==> config.mk <==
export PLATFORM = asap7
export DESIGN_NAME = sensor_guard_multi_flat
export DESIGN_NICKNAME = d
export VERILOG_FILES = /design/src/rtl/sensor_guard_multi_if.sv /design/src/rtl/sensor_guard_multi.sv /design/src/flat_wrapper.sv
export SDC_FILE = /design/constraint.sdc
export NUM_CORES = 1
export LEC_CHECK = 0
export BUFFER_PORTS_ARGS = -buffer_cell BUFx2_ASAP7_75t_R
export CAP_MARGIN = 20
export CORE_MARGIN = 0.75
export CORE_UTILIZATION = 55
export CORNER = TC
export CTS_CLUSTER_SIZE = 8
export DETAILED_ROUTE_END_ITERATION = 10
export GPL_TIMING_DRIVEN = 1
export PLACE_DENSITY = 0.9
export SLEW_MARGIN = 40
export SYNTH_ARGS = -nofsm -noshare
export SYNTH_HDL_FRONTEND = slang
export SYNTH_SLANG_ARGS = --single-unit
export TNS_END_PERCENT = 5
==> constraint.sdc <==
# times in ps, capacitances in fF
create_clock -name clk -period 485 [get_ports clk]
set_input_delay 72.75 -clock clk [delete_from_list [all_inputs] [get_ports clk]]
set_output_delay 72.75 -clock clk [all_outputs]
set_load 1 [all_outputs]
==> src/rtl/sensor_guard_multi_if.sv <==
// Bundle of the tick, arm, clear and sample inputs, and the relay and fault status
// outputs shared between the sampling front-end and the supervisor.
interface sensor_guard_multi_if #(
  parameter int N_CH = 4,
  parameter int W    = 16
);
  logic              enable;
  logic              arm;
  logic [N_CH-1:0]   clear;
  logic [N_CH*W-1:0] sen;
  logic [N_CH-1:0]   relay_out;
  logic [N_CH-1:0]   fault_latched;
  logic              any_fault;
  logic [N_CH*4-1:0] retry_cnt;

  modport master (
    output enable, arm, clear, sen,
    input  relay_out, fault_latched, any_fault, retry_cnt
  );

  modport slave (
    input  enable, arm, clear, sen,
    output relay_out, fault_latched, any_fault, retry_cnt
  );
endinterface

==> src/rtl/sensor_guard_multi.sv <==
// Multi-channel relay supervisor: each channel debounces an out-of-window sample,
// opens its relay, retries after a hold-off and latches a fault after MAX_RETRY trips.
module sensor_guard_multi #(
  parameter int N_CH       = 4,
  parameter int W          = 16,
  parameter int SEN_REF    = 350,
  parameter int THRESHOLD  = 100,
  parameter int DEBOUNCE   = 3,
  parameter int WAIT_TICKS = 312,
  parameter int MAX_RETRY  = 3
) (
  input logic                 clk,
  input logic                 rst,
  sensor_guard_multi_if.slave bus
);
  localparam int DW = $clog2(DEBOUNCE + 1);
  localparam int TW = $clog2(WAIT_TICKS + 1);

  localparam logic [W-1:0]  SEN_REF_W   = W'(SEN_REF);
  localparam logic [W-1:0]  THRESHOLD_W = W'(THRESHOLD);
  localparam logic [DW-1:0] DBC_LAST    = DW'(DEBOUNCE - 1);
  localparam logic [TW-1:0] TIMER_LAST  = TW'(WAIT_TICKS - 1);
  localparam logic [3:0]    RETRY_MAX   = 4'(MAX_RETRY);

  typedef enum logic [2:0] {
    S_IDLE = 3'd0,
    S_HEAR = 3'd1,
    S_OPEN = 3'd2,
    S_WAIT = 3'd3,
    S_FAIL = 3'd4
  } state_t;

  logic [N_CH-1:0]   relay_vec;
  logic [N_CH-1:0]   fault_vec;
  logic [N_CH*4-1:0] cnt_vec;
  logic              any_fault_reg;

  genvar gi;
  generate
    for (gi = 0; gi < N_CH; gi++) begin : g_ch
      logic [W-1:0]  sample;
      logic [W-1:0]  diff;
      logic          fail;
      state_t        state_reg, state_next;
      logic [DW-1:0] dbc_reg, dbc_next;
      logic [TW-1:0] timer_reg, timer_next;
      logic [3:0]    cnt_reg, cnt_next;
      logic          relay_reg;
      logic          fault_reg;

      assign sample = bus.sen[gi*W +: W];
      assign diff   = (sample > SEN_REF_W) ? (sample - SEN_REF_W) : (SEN_REF_W - sample);
      assign fail   = diff > THRESHOLD_W;

      always_comb begin
        state_next = state_reg;
        dbc_next   = dbc_reg;
        timer_next = timer_reg;
        cnt_next   = cnt_reg;
        if (bus.clear[gi]) begin
          // Acknowledge overrides whatever transition the channel was about to take.
          state_next = S_IDLE;
          dbc_next   = '0;
          timer_next = '0;
          cnt_next   = '0;
        end else begin
          case (state_reg)
            S_IDLE: begin
              dbc_next   = '0;
              timer_next = '0;
              cnt_next   = '0;
              if (bus.arm) state_next = S_HEAR;
            end
            S_HEAR: begin
              if (fail) begin
                dbc_next = dbc_reg + DW'(1);
                if (dbc_reg == DBC_LAST) state_next = S_OPEN;
              end else begin
                dbc_next = '0;
              end
            end
            S_OPEN: begin
              cnt_next   = cnt_reg + 4'd1;
              timer_next = '0;
              state_next = S_WAIT;
            end
            S_WAIT: begin
              timer_next = timer_reg + TW'(1);
              if (timer_reg == TIMER_LAST) begin
                if (cnt_reg == RETRY_MAX) begin
                  state_next = S_FAIL;
                end else begin
                  dbc_next   = '0;
                  state_next = S_HEAR;
                end
              end
            end
            S_FAIL: state_next = S_FAIL;
            default: begin
              state_next = S_IDLE;
              dbc_next   = '0;
              timer_next = '0;
              cnt_next   = '0;
            end
          endcase
        end
      end

      // Outputs are registered from the next state so they line up with the state register.
      always_ff @(posedge clk) begin
        if (rst) begin
          state_reg <= S_IDLE;
          dbc_reg   <= '0;
          timer_reg <= '0;
          cnt_reg   <= '0;
          relay_reg <= 1'b0;
          fault_reg <= 1'b0;
        end else if (bus.enable) begin
          state_reg <= state_next;
          dbc_reg   <= dbc_next;
          timer_reg <= timer_next;
          cnt_reg   <= cnt_next;
          relay_reg <= (state_next == S_WAIT) || (state_next == S_FAIL);
          fault_reg <= (state_next == S_FAIL);
        end
      end

      assign relay_vec[gi]        = relay_reg;
      assign fault_vec[gi]        = fault_reg;
      assign cnt_vec[gi*4 +: 4]   = cnt_reg;
    end
  endgenerate

  always_ff @(posedge clk) begin
    if (rst) begin
      any_fault_reg <= 1'b0;
    end else begin
      any_fault_reg <= |fault_vec;
    end
  end

  assign bus.relay_out     = relay_vec;
  assign bus.fault_latched = fault_vec;
  assign bus.retry_cnt     = cnt_vec;
  assign bus.any_fault     = any_fault_reg;
endmodule
==> src/flat_wrapper.sv <==
// flat-port wrapper written by rule: the top's interface ports become plain ports
module sensor_guard_multi_flat 
#(
  parameter int N_CH       = 4,
  parameter int W          = 16,
  parameter int SEN_REF    = 350,
  parameter int THRESHOLD  = 100,
  parameter int DEBOUNCE   = 3,
  parameter int WAIT_TICKS = 312,
  parameter int MAX_RETRY  = 3
)
  (clk, rst, bus_enable, bus_arm, bus_clear, bus_sen, bus_relay_out, bus_fault_latched, bus_any_fault, bus_retry_cnt);
  sensor_guard_multi_if #(.N_CH(N_CH), .W(W)) bus_i ();
  input logic clk;
  input logic rst;
  input wire logic [$bits(bus_i.enable)-1:0] bus_enable;
  input wire logic [$bits(bus_i.arm)-1:0] bus_arm;
  input wire logic [$bits(bus_i.clear)-1:0] bus_clear;
  input wire logic [$bits(bus_i.sen)-1:0] bus_sen;
  output wire logic [$bits(bus_i.relay_out)-1:0] bus_relay_out;
  output wire logic [$bits(bus_i.fault_latched)-1:0] bus_fault_latched;
  output wire logic [$bits(bus_i.any_fault)-1:0] bus_any_fault;
  output wire logic [$bits(bus_i.retry_cnt)-1:0] bus_retry_cnt;
  assign bus_i.enable = bus_enable;
  assign bus_i.arm = bus_arm;
  assign bus_i.clear = bus_clear;
  assign bus_i.sen = bus_sen;
  assign bus_relay_out = bus_i.relay_out;
  assign bus_fault_latched = bus_i.fault_latched;
  assign bus_any_fault = bus_i.any_fault;
  assign bus_retry_cnt = bus_i.retry_cnt;
  sensor_guard_multi #(.N_CH(N_CH), .W(W), .SEN_REF(SEN_REF), .THRESHOLD(THRESHOLD), .DEBOUNCE(DEBOUNCE), .WAIT_TICKS(WAIT_TICKS), .MAX_RETRY(MAX_RETRY)) u_core (.clk(clk), .rst(rst), .bus(bus_i));
endmodule
### Word-level counts from Yosys, hierarchy flattened

Index checks and enable logic that the tools add are counted.

* bits in registers: 81
* input port bits: 72
* output and inout bits: 25
* logic and storage cells: 210

* add/subtract/negate cells: 20
* order comparisons: 8
* equality and inequality tests: 56
* multiplexer cells: 68
* reduce and logical (&&, ||, !) cells: 33

Operators by type and width (number)
* $mux 3: 24
* $pmux 9 s2: 4
* $gt 16x7->1 const B: 4
* $gt 16x9->1 const B: 4
* $mux 16: 4
* $sub 16x9->16 const B: 4
* $sub 9x16->16 const A: 4
* $pmux 3 s5: 4
* $add 9x1->9 const B: 4
* $eq 3x2->1 const B: 12
* $eq 9x9->1 const B: 4
* $mux 9: 4
* $mux 2: 16
* $pmux 4 s2: 4
* $eq 3x3->1 const B: 8
* $ne 2x1->1 const B: 12
* $pmux 2 s3: 4
* $add 4x1->4 const B: 4
* $eq 4x2->1 const B: 4
* $mux 4: 4
* $reduce_and 2->1: 8
* $reduce_and 4->1: 4
* $reduce_or 2->1: 8
* $eq 3x1->1 const B: 4
* other kinds (8): 29

### Logic depth before layout (Yosys ltp)

Gate-level depths: netlist of run 1.

* depth after elaboration: 8
* gate-level depth with buffers: 9
* mapped depth without buffers: 8

### Worst setup path before layout of run 1

OpenSTA, ideal clock, no wires.

* path type: input to register
* start point: input port bus_sen[41]
* end point: register u_core.g_ch[2].state_reg[1]
* library setup time: 21.6 ps
* arrival time: 344.6 ps
* required time: 463.4 ps
* setup slack: 118.8 ps
* stages on the path: 8
* buffers on the path: 0
* cell sequence: OR5x1 -> OR2x2 -> OR3x1 -> OA211x2 -> OR4x1 -> AND2x2 -> OR5x1 -> AOI21x1

* word-level cells in the longest chain between the ends: 6
* elaborated cells on any way between the ends: 8
* those cells by class: add/sub (2); order compare (2); mux (4)

Ends and longest elaborated chain
* from (decl): line flat_wrapper.sv:19 `input wire logic [$bits(bus_i.sen)-1:0] bus_sen;`
* $sub 9x16->16, or another cell as far along: line sensor_guard_multi.sv:52 `assign diff = (sample > SEN_REF_W) ? (sample - SEN_REF_W) : (SEN_REF_W - sample);`
* $mux 16 *: line sensor_guard_multi.sv:52
* $gt 16x7->1 *: line sensor_guard_multi.sv:53 `assign fail = diff > THRESHOLD_W;`
* $mux 3 *: line sensor_guard_multi.sv:75 `if (fail) begin`
* $pmux 3 s5 *: line sensor_guard_multi.sv:67 `case (state_reg)`
* $mux 3 *: line sensor_guard_multi.sv:60 `if (bus.clear[gi]) begin`
* to (signal assigned): line sensor_guard_multi.sv:119 `state_reg <= state_next;`
* to (decl): line sensor_guard_multi.sv:44 `state_t state_reg, state_next;`

Every way passes the cells marked *; elsewhere a longest branch is shown, timed or not.
A chain may end at the register's enable or synchronous reset.

### Worst setup path in the final report of run 1

* start point: register u_core.g_ch[1].state_reg[0]
* end point: register u_core.g_ch[1].timer_reg[8]

* word-level cells in the longest chain between the ends: 4
* elaborated cells on any way between the ends: 8
* those cells by class: eq/ne (4); mux (2); reduce/logical (2)

Ends and longest elaborated chain
* from (decl): line sensor_guard_multi.sv:44
* from (signal assigned): line sensor_guard_multi.sv:119
* $eq 3x3->1 or $eq 3x1->1 (tied branches): line sensor_guard_multi.sv:67
* $reduce_or 2->1 (no source line)
* $pmux 9 s2 or $ne 2x1->1 (tied branches)
* $mux 9 or $reduce_and 2->1 (tied branches)
* to (signal assigned): line sensor_guard_multi.sv:121 `timer_reg <= timer_next;`
* to (decl): line sensor_guard_multi.sv:46 `logic [TW-1:0] timer_reg, timer_next;`

Several ways; a longest one is shown, not always the timed one.

==> results_dict.tcl, run 1 <==
set metrics [dict create \
    netlist_area_sq_um 83.30 \
    grt_pass1_vias 6114 \
    htree_num_levels 3 \
    max_freq_mhz 2662 \
    maxCapViolations 0 \
    die_height_microns 13.81 \
    cts_made_buffers 9 \
    cp_common_cell "OR3x1" \
    yosysUniqueCellTypes 39 \
    synth_async_sr_flop_share 0 \
    cp-end-kind "register" \
    synthCells 712 \
    crit_type "reg2reg" \
    dr.pass1.iters 4 \
    grtUsagem3 0.1941 \
    leakagePower_uw 0.08170 \
    reg2reg_from "u_core.g_ch[1].state_reg[0]" \
    ys_seq_area_frac 0.2696 \
    layout_commonest_cell "BUFx2" \
    grt_pass1_wl_microns 2486 \
    grt_usage 0.09423 \
    area.growth.synth_to_final_pct 10.73 \
    min_to "u_core.g_ch[1].relay_reg" \
    wl_microns 1456 \
    p_per_area_mw_per_mm2 4119 \
    fin_hold_ws_ps 51.25 \
    viasPerCell 7.323 \
    cts_tree "done" \
    required_ps 538 \
    core_sq_um 148.9 \
    r2r-end "u_core.g_ch[1].timer_reg[8]" \
    yosys_warnings 1 \
    clock_latency_ps 63 \
    hold_viol 0 \
    critPathSlowestCell "DFFHQNx1" \
    root_buffer "BUFx4" \
    routedWlPerCell_microns 1.649 \
    drt_iter0_drc 172 \
    grt_max_degree 29 \
    fill_cells 758 \
    layout.area.seq_sq_um 22.45 \
    finalCriticalPeriod_ps 375.7 \
    relSlewSlack 0.5258 \
    holdPathStages 2 \
    antenna_left 0 \
    synthFlopType "DFFHQNx1" \
    outcome "completed" \
    grt_use_m2 0.2129 \
    ys_ff_latch 77 \
    ir_drop_uv 1547 \
    rsz0062_at_grt "false" \
    crit_fanout 9 \
    cts_sinks 77 \
    final_cell_mix "BUFx2 (98), DFFHQNx1 (77), INVx1 (73), AND3x1 (60), OR3x1 (54)" \
    drive_above_1_share 0.3455 \
    synth.avg_cell_area_sq_um 0.1170 \
    dp_hpwl_microns 1144 \
    slew_violations 0 \
    cts_hold_buf 0 \
    skew_ps 4.705 \
    finalSetupViolCount 0 \
    path_cells "XOR2x2 > AO31x2 > OR3x1 > OR3x1 > OR3x1 > OR2x2 > XOR2x2 > AND2x2" \
    port_buffers 96 \
    grt-busiest-layer "M2" \
    r2r_setup_slack_ps 109 \
    r2r_cells 8 \
    gp_congestion 0.5551 \
    grt_use_m4 0.02753 \
    largest_register_ffs 36 \
    initial_core_util 0.5593 \
    rows 45 \
    finish.net_count 860 \
    slowest_delay_ps 85 \
    tightestPinTransition_ps 151.7 \
    overflow 0 \
    vias 6466 \
    cp-start-kind "register" \
    ioPinCount 97 \
    setup_tns_ps 0 \
    hp-start "rst" \
    die_area_sq_um 190.6 \
    post_cts_resized 0 \
    critPathArrivalTime_ps 428 \
    period_share 0.7746 \
    num_antenna_cells 0 \
    path_clk_slew_ps 24 \
    synth_nets 784 \
    cts_max_path_buffers 2 \
    multi_input_area_sq_um 55.02 \
    cts_setup_buffers 0 \
    hp-class "in2reg" \
    dieWidth_microns 13.81 \
    post-route-drc-count 0 \
]
per-layer routing:
layer	up-vias	wire [microns]
M3	341	728
M5	0	38
M1	2686	-
M2	3380	558
M4	59	130
M6	0	0
M7	-	0
final cells by class:
cell class                      count  area share
Clock buffer                       14     0.01628
Sequential cell                    77      0.2434
Inverter                           73     0.03462
Multi-Input combinational cell    528      0.5966
Tap cell                           90     0.02845
Clock inverter                      2    0.001897
Timing Repair Buffer               99     0.07872
cells by family (layout without fill, tap and decap cells):
family / count (synthesis) / in the layout / share of synthesized area
and+or+nand+nor: 338 / 338 / 0.3791
AOI/OAI and AO/OA: 162 / 162 / 0.2279
buffers and inverters: 107 / 188 / 0.06984
DFF: 77 / 77 / 0.2696
xor gates and xnor gates: 27 / 27 / 0.05199
adders and majority gates: 1 / 1 / 0.001575
worst max-delay path: cells and delay by family (launching register included):
kind,cells,cell delay [ps]
simple gates,5,171
flops,1,85
xor+xnor,2,77
compound gates,1,30
through the flow:
stage	utilization	setup slack, ps	total power, uW	instances	instance area (sq um)
6_report	0.6193	109.3	379.9	883	92.23
5_1_grt	0.6193	99.59	389.6	883	92.23
4_1_cts	0.6193	109.6	381.3	883	92.23
3_5_place_dp	0.6080	87.39	268.4	867	90.56
3_3_place_gp	0.6080	91.71	267.6	867	90.56
2_1_floorplan	-	118.8	250.7	712	83.30
where the power goes:
part / internal, uW / switching (uW)
Combinational: 31.3 / 36.7
Clock: 55.5 / 63.7
Sequential: 190 / 3.17
cells in the mapped netlist (all sizes together) (2+ instances only):
| cell | instances | area (sq um) |
|---|---|---|
| AND2 | 29 | 2.537 |
| AND3 | 60 | 5.249 |
| AND4 | 20 | 2.056 |
| AND5 | 9 | 1.050 |
| AO21 | 34 | 2.989 |
| AO221 | 3 | 0.4374 |
| AO31 | 5 | 1.166 |
| AO32 | 3 | 0.3499 |
| AOI21 | 11 | 1.283 |
| AOI211 | 8 | 1.400 |
| AOI221 | 2 | 0.4082 |
| BUF | 34 | 2.624 |
| DFFHQN | 77 | 22.45 |
| INV | 73 | 3.193 |
| NAND2 | 49 | 4.287 |
| NAND3 | 5 | 0.8019 |
| NOR2 | 39 | 3.412 |
| NOR3 | 5 | 0.8019 |
| OA21 | 45 | 4.593 |
| OA211 | 18 | 2.100 |
| OA22 | 2 | 0.2916 |
| OAI21 | 25 | 2.916 |
| OAI22 | 2 | 0.2916 |
| OR2 | 27 | 2.362 |
| OR3 | 54 | 4.724 |
| OR4 | 33 | 3.368 |
| OR5 | 8 | 0.9331 |
| XNOR2 | 11 | 1.764 |
| XOR2 | 16 | 2.566 |
worst max path at each step:
stage | cells after the start | to | start | slack, ps
finish | 8 | u_core.g_ch[1].timer_reg[8] | u_core.g_ch[1].state_reg[0] | 109
floorplan | 8 | u_core.g_ch[2].state_reg[1] | bus_sen[41] | 119
global route | 8 | u_core.g_ch[1].timer_reg[8] | u_core.g_ch[1].state_reg[0] | 100
CTS | 8 | u_core.g_ch[1].timer_reg[8] | u_core.g_ch[1].state_reg[0] | 110
detailed placement | 9 | u_core.g_ch[1].state_reg[0] | bus_sen[20] | 87
global placement | 9 | u_core.g_ch[1].state_reg[0] | bus_sen[20] | 92
Power figures use the tool's default switching activity.
==> run 2, diff against run 1 <==
--- a/config.mk
+++ b/config.mk
@@ -8,7 +8,7 @@
 export BUFFER_PORTS_ARGS = -buffer_cell BUFx2_ASAP7_75t_R
 export CAP_MARGIN = 20
 export CORE_MARGIN = 0.75
-export CORE_UTILIZATION = 55
+export CORE_UTILIZATION = 53
 export CORNER = TC
 export CTS_CLUSTER_SIZE = 8
 export DETAILED_ROUTE_END_ITERATION = 10
==> constraint.sdc (replaced) <==
# times in ps, capacitances in fF
create_clock -name clk -period 330 [get_ports clk]
set_input_delay 49.5 -clock clk [delete_from_list [all_inputs] [get_ports clk]]
set_output_delay 49.5 -clock clk [all_outputs]
set_load 1 [all_outputs]
==> run 2 against run 1 <==
Net effect:
- worst hold slack lost 18 ps
- worst setup slack worse by 110 ps
- highest routed layer unchanged
- clock skew is 0.084 ps higher
- sequential share of layout area is 2.4 points lower
==> results_dict.tcl, run 2 (synthesized netlist as in run 1, its figures left out) <==
set metrics [dict create \
    fin_hold_ws_ps 32.87 \
    core_sq_um 155.6 \
    grt_pass1_wl_microns 2712 \
    p_total_uw 578.4 \
    grt_max_degree 29 \
    p_per_area_mw_per_mm2 5657 \
    layout_commonest_cell "BUFx3" \
    final_cell_mix "BUFx3 (111), BUFx2 (98), DFFHQNx1 (77), INVx1 (73), AND3x1 (60)" \
    skew_ps 4.789 \
    cts_max_path_buffers 2 \
    drt_iter0_drc 132 \
    leakagePower_uw 0.09838 \
    initial_core_util 0.5353 \
    vias 6964 \
    dieWidth_microns 14.04 \
    maxCapViolations 0 \
    required_ps 391 \
    relSlewSlack 0.6569 \
    crit_fanout 4 \
    cts_tree "done" \
    die_area_sq_um 197.0 \
    post_cts_resized 0 \
    wl_microns 1614 \
    post-route-drc-count 0 \
    grt_usage 0.1020 \
    cts_hold_buf 0 \
    slew_violations 0 \
    antenna_left 0 \
    gp_congestion 0.5778 \
    dr.pass1.iters 4 \
    cts_setup_buffers 0 \
    path_clk_slew_ps 24 \
    finish.net_count 972 \
    routedWlPerCell_microns 1.619 \
    cp-end-kind "register" \
    viasPerCell 6.985 \
    clock_latency_ps 65 \
    ioPinCount 97 \
    drive_above_1_share 0.4265 \
    die_height_microns 14.04 \
    finalCriticalPeriod_ps 327.0 \
    area.growth.synth_to_final_pct 22.75 \
    crit_type "reg2reg" \
    finalSetupViolCount 0 \
    grt_pass1_vias 6769 \
    cts_made_buffers 9 \
    num_antenna_cells 0 \
    period_share 0.9909 \
    root_buffer "BUFx4" \
    tightestPinTransition_ps 109.8 \
    rsz0062_at_grt "false" \
    max_freq_mhz 3058 \
    htree_num_levels 3 \
    critPathArrivalTime_ps 388 \
    port_buffers 96 \
    overflow 0 \
    dp_hpwl_microns 1306 \
    ir_drop_uv 2275 \
    hold_viol 0 \
    cts_sinks 77 \
    rows 46 \
    largest_register_ffs 36 \
    cp-start-kind "register" \
    hp-class "in2reg" \
    outcome "completed" \
]
-- run 2: per-stage QoR --
stage / setup slack [ps] / cell area, sq um / setup TNS [ps] / cells / util
after floorplan: -16.97 / 83.32 / -70.53 / 712 / -
after global placement: -34.73 / 100.6 / -181.7 / 981 / 0.6468
after detailed placement: -34.97 / 100.6 / -198.2 / 981 / 0.6468
after CTS: 6.450 / 102.3 / 0 / 997 / 0.6571
after global routing: 0.06803 / 102.3 / 0 / 997 / 0.6571
final: 3.009 / 102.3 / 0 / 997 / 0.6571
-- run 2: final timing paths --
kind              slack, ps                        start  depth (start not counted)                           to
setup / recovery          3  u_core.g_ch[2].timer_reg[2]                          8  u_core.g_ch[2].state_reg[0]
setup reg to reg          3  u_core.g_ch[2].timer_reg[2]                          8  u_core.g_ch[2].state_reg[0]
hold reg to reg          67    u_core.g_ch[3].cnt_reg[3]                          2    u_core.g_ch[3].cnt_reg[3]
hold / removal           33                 bus_clear[0]                          4     u_core.g_ch[0].relay_reg
-- run 2: layer usage --
metal,vias to the layer above,routed length [microns],GRT usage
M1,2910,-,-
M2,3658,610,0.2164
M3,331,813,0.2172
M4,65,132,0.03288
M5,0,58,0.02690
M6,0,0,0
M7,-,0,0
-- run 2: cell type report --
type | instances | area, sq um
tap | 92 | 2.683
timing repair buffer | 211 | 17.29
clock buffer | 13 | 1.385
clock inverter | 3 | 0.2187
sequential | 77 | 22.45
inverter | 73 | 3.193
multi-input combinational | 528 | 55.02
fill | 785 | 53.35
-- run 2: power breakdown --
part	switching (uW)	total (uW)	internal, uW	leakage (uW)
registers	3.22	282	278	0.0169
logic	60.1	124	64.2	0.0796
clock network	95.6	172	76.7	0.00188
total	159	578	419	0.0984
-- run 2: worst max-delay path, cell delays in order, from the launching register on --
cell and delay, ps:
DFFHQNx1 58, OR3x1 43, OR5x1 55, OA21x2 27
OA21x2 26, OR5x1 47, OA22x2 27, AND4x1 17
OA21x2 23
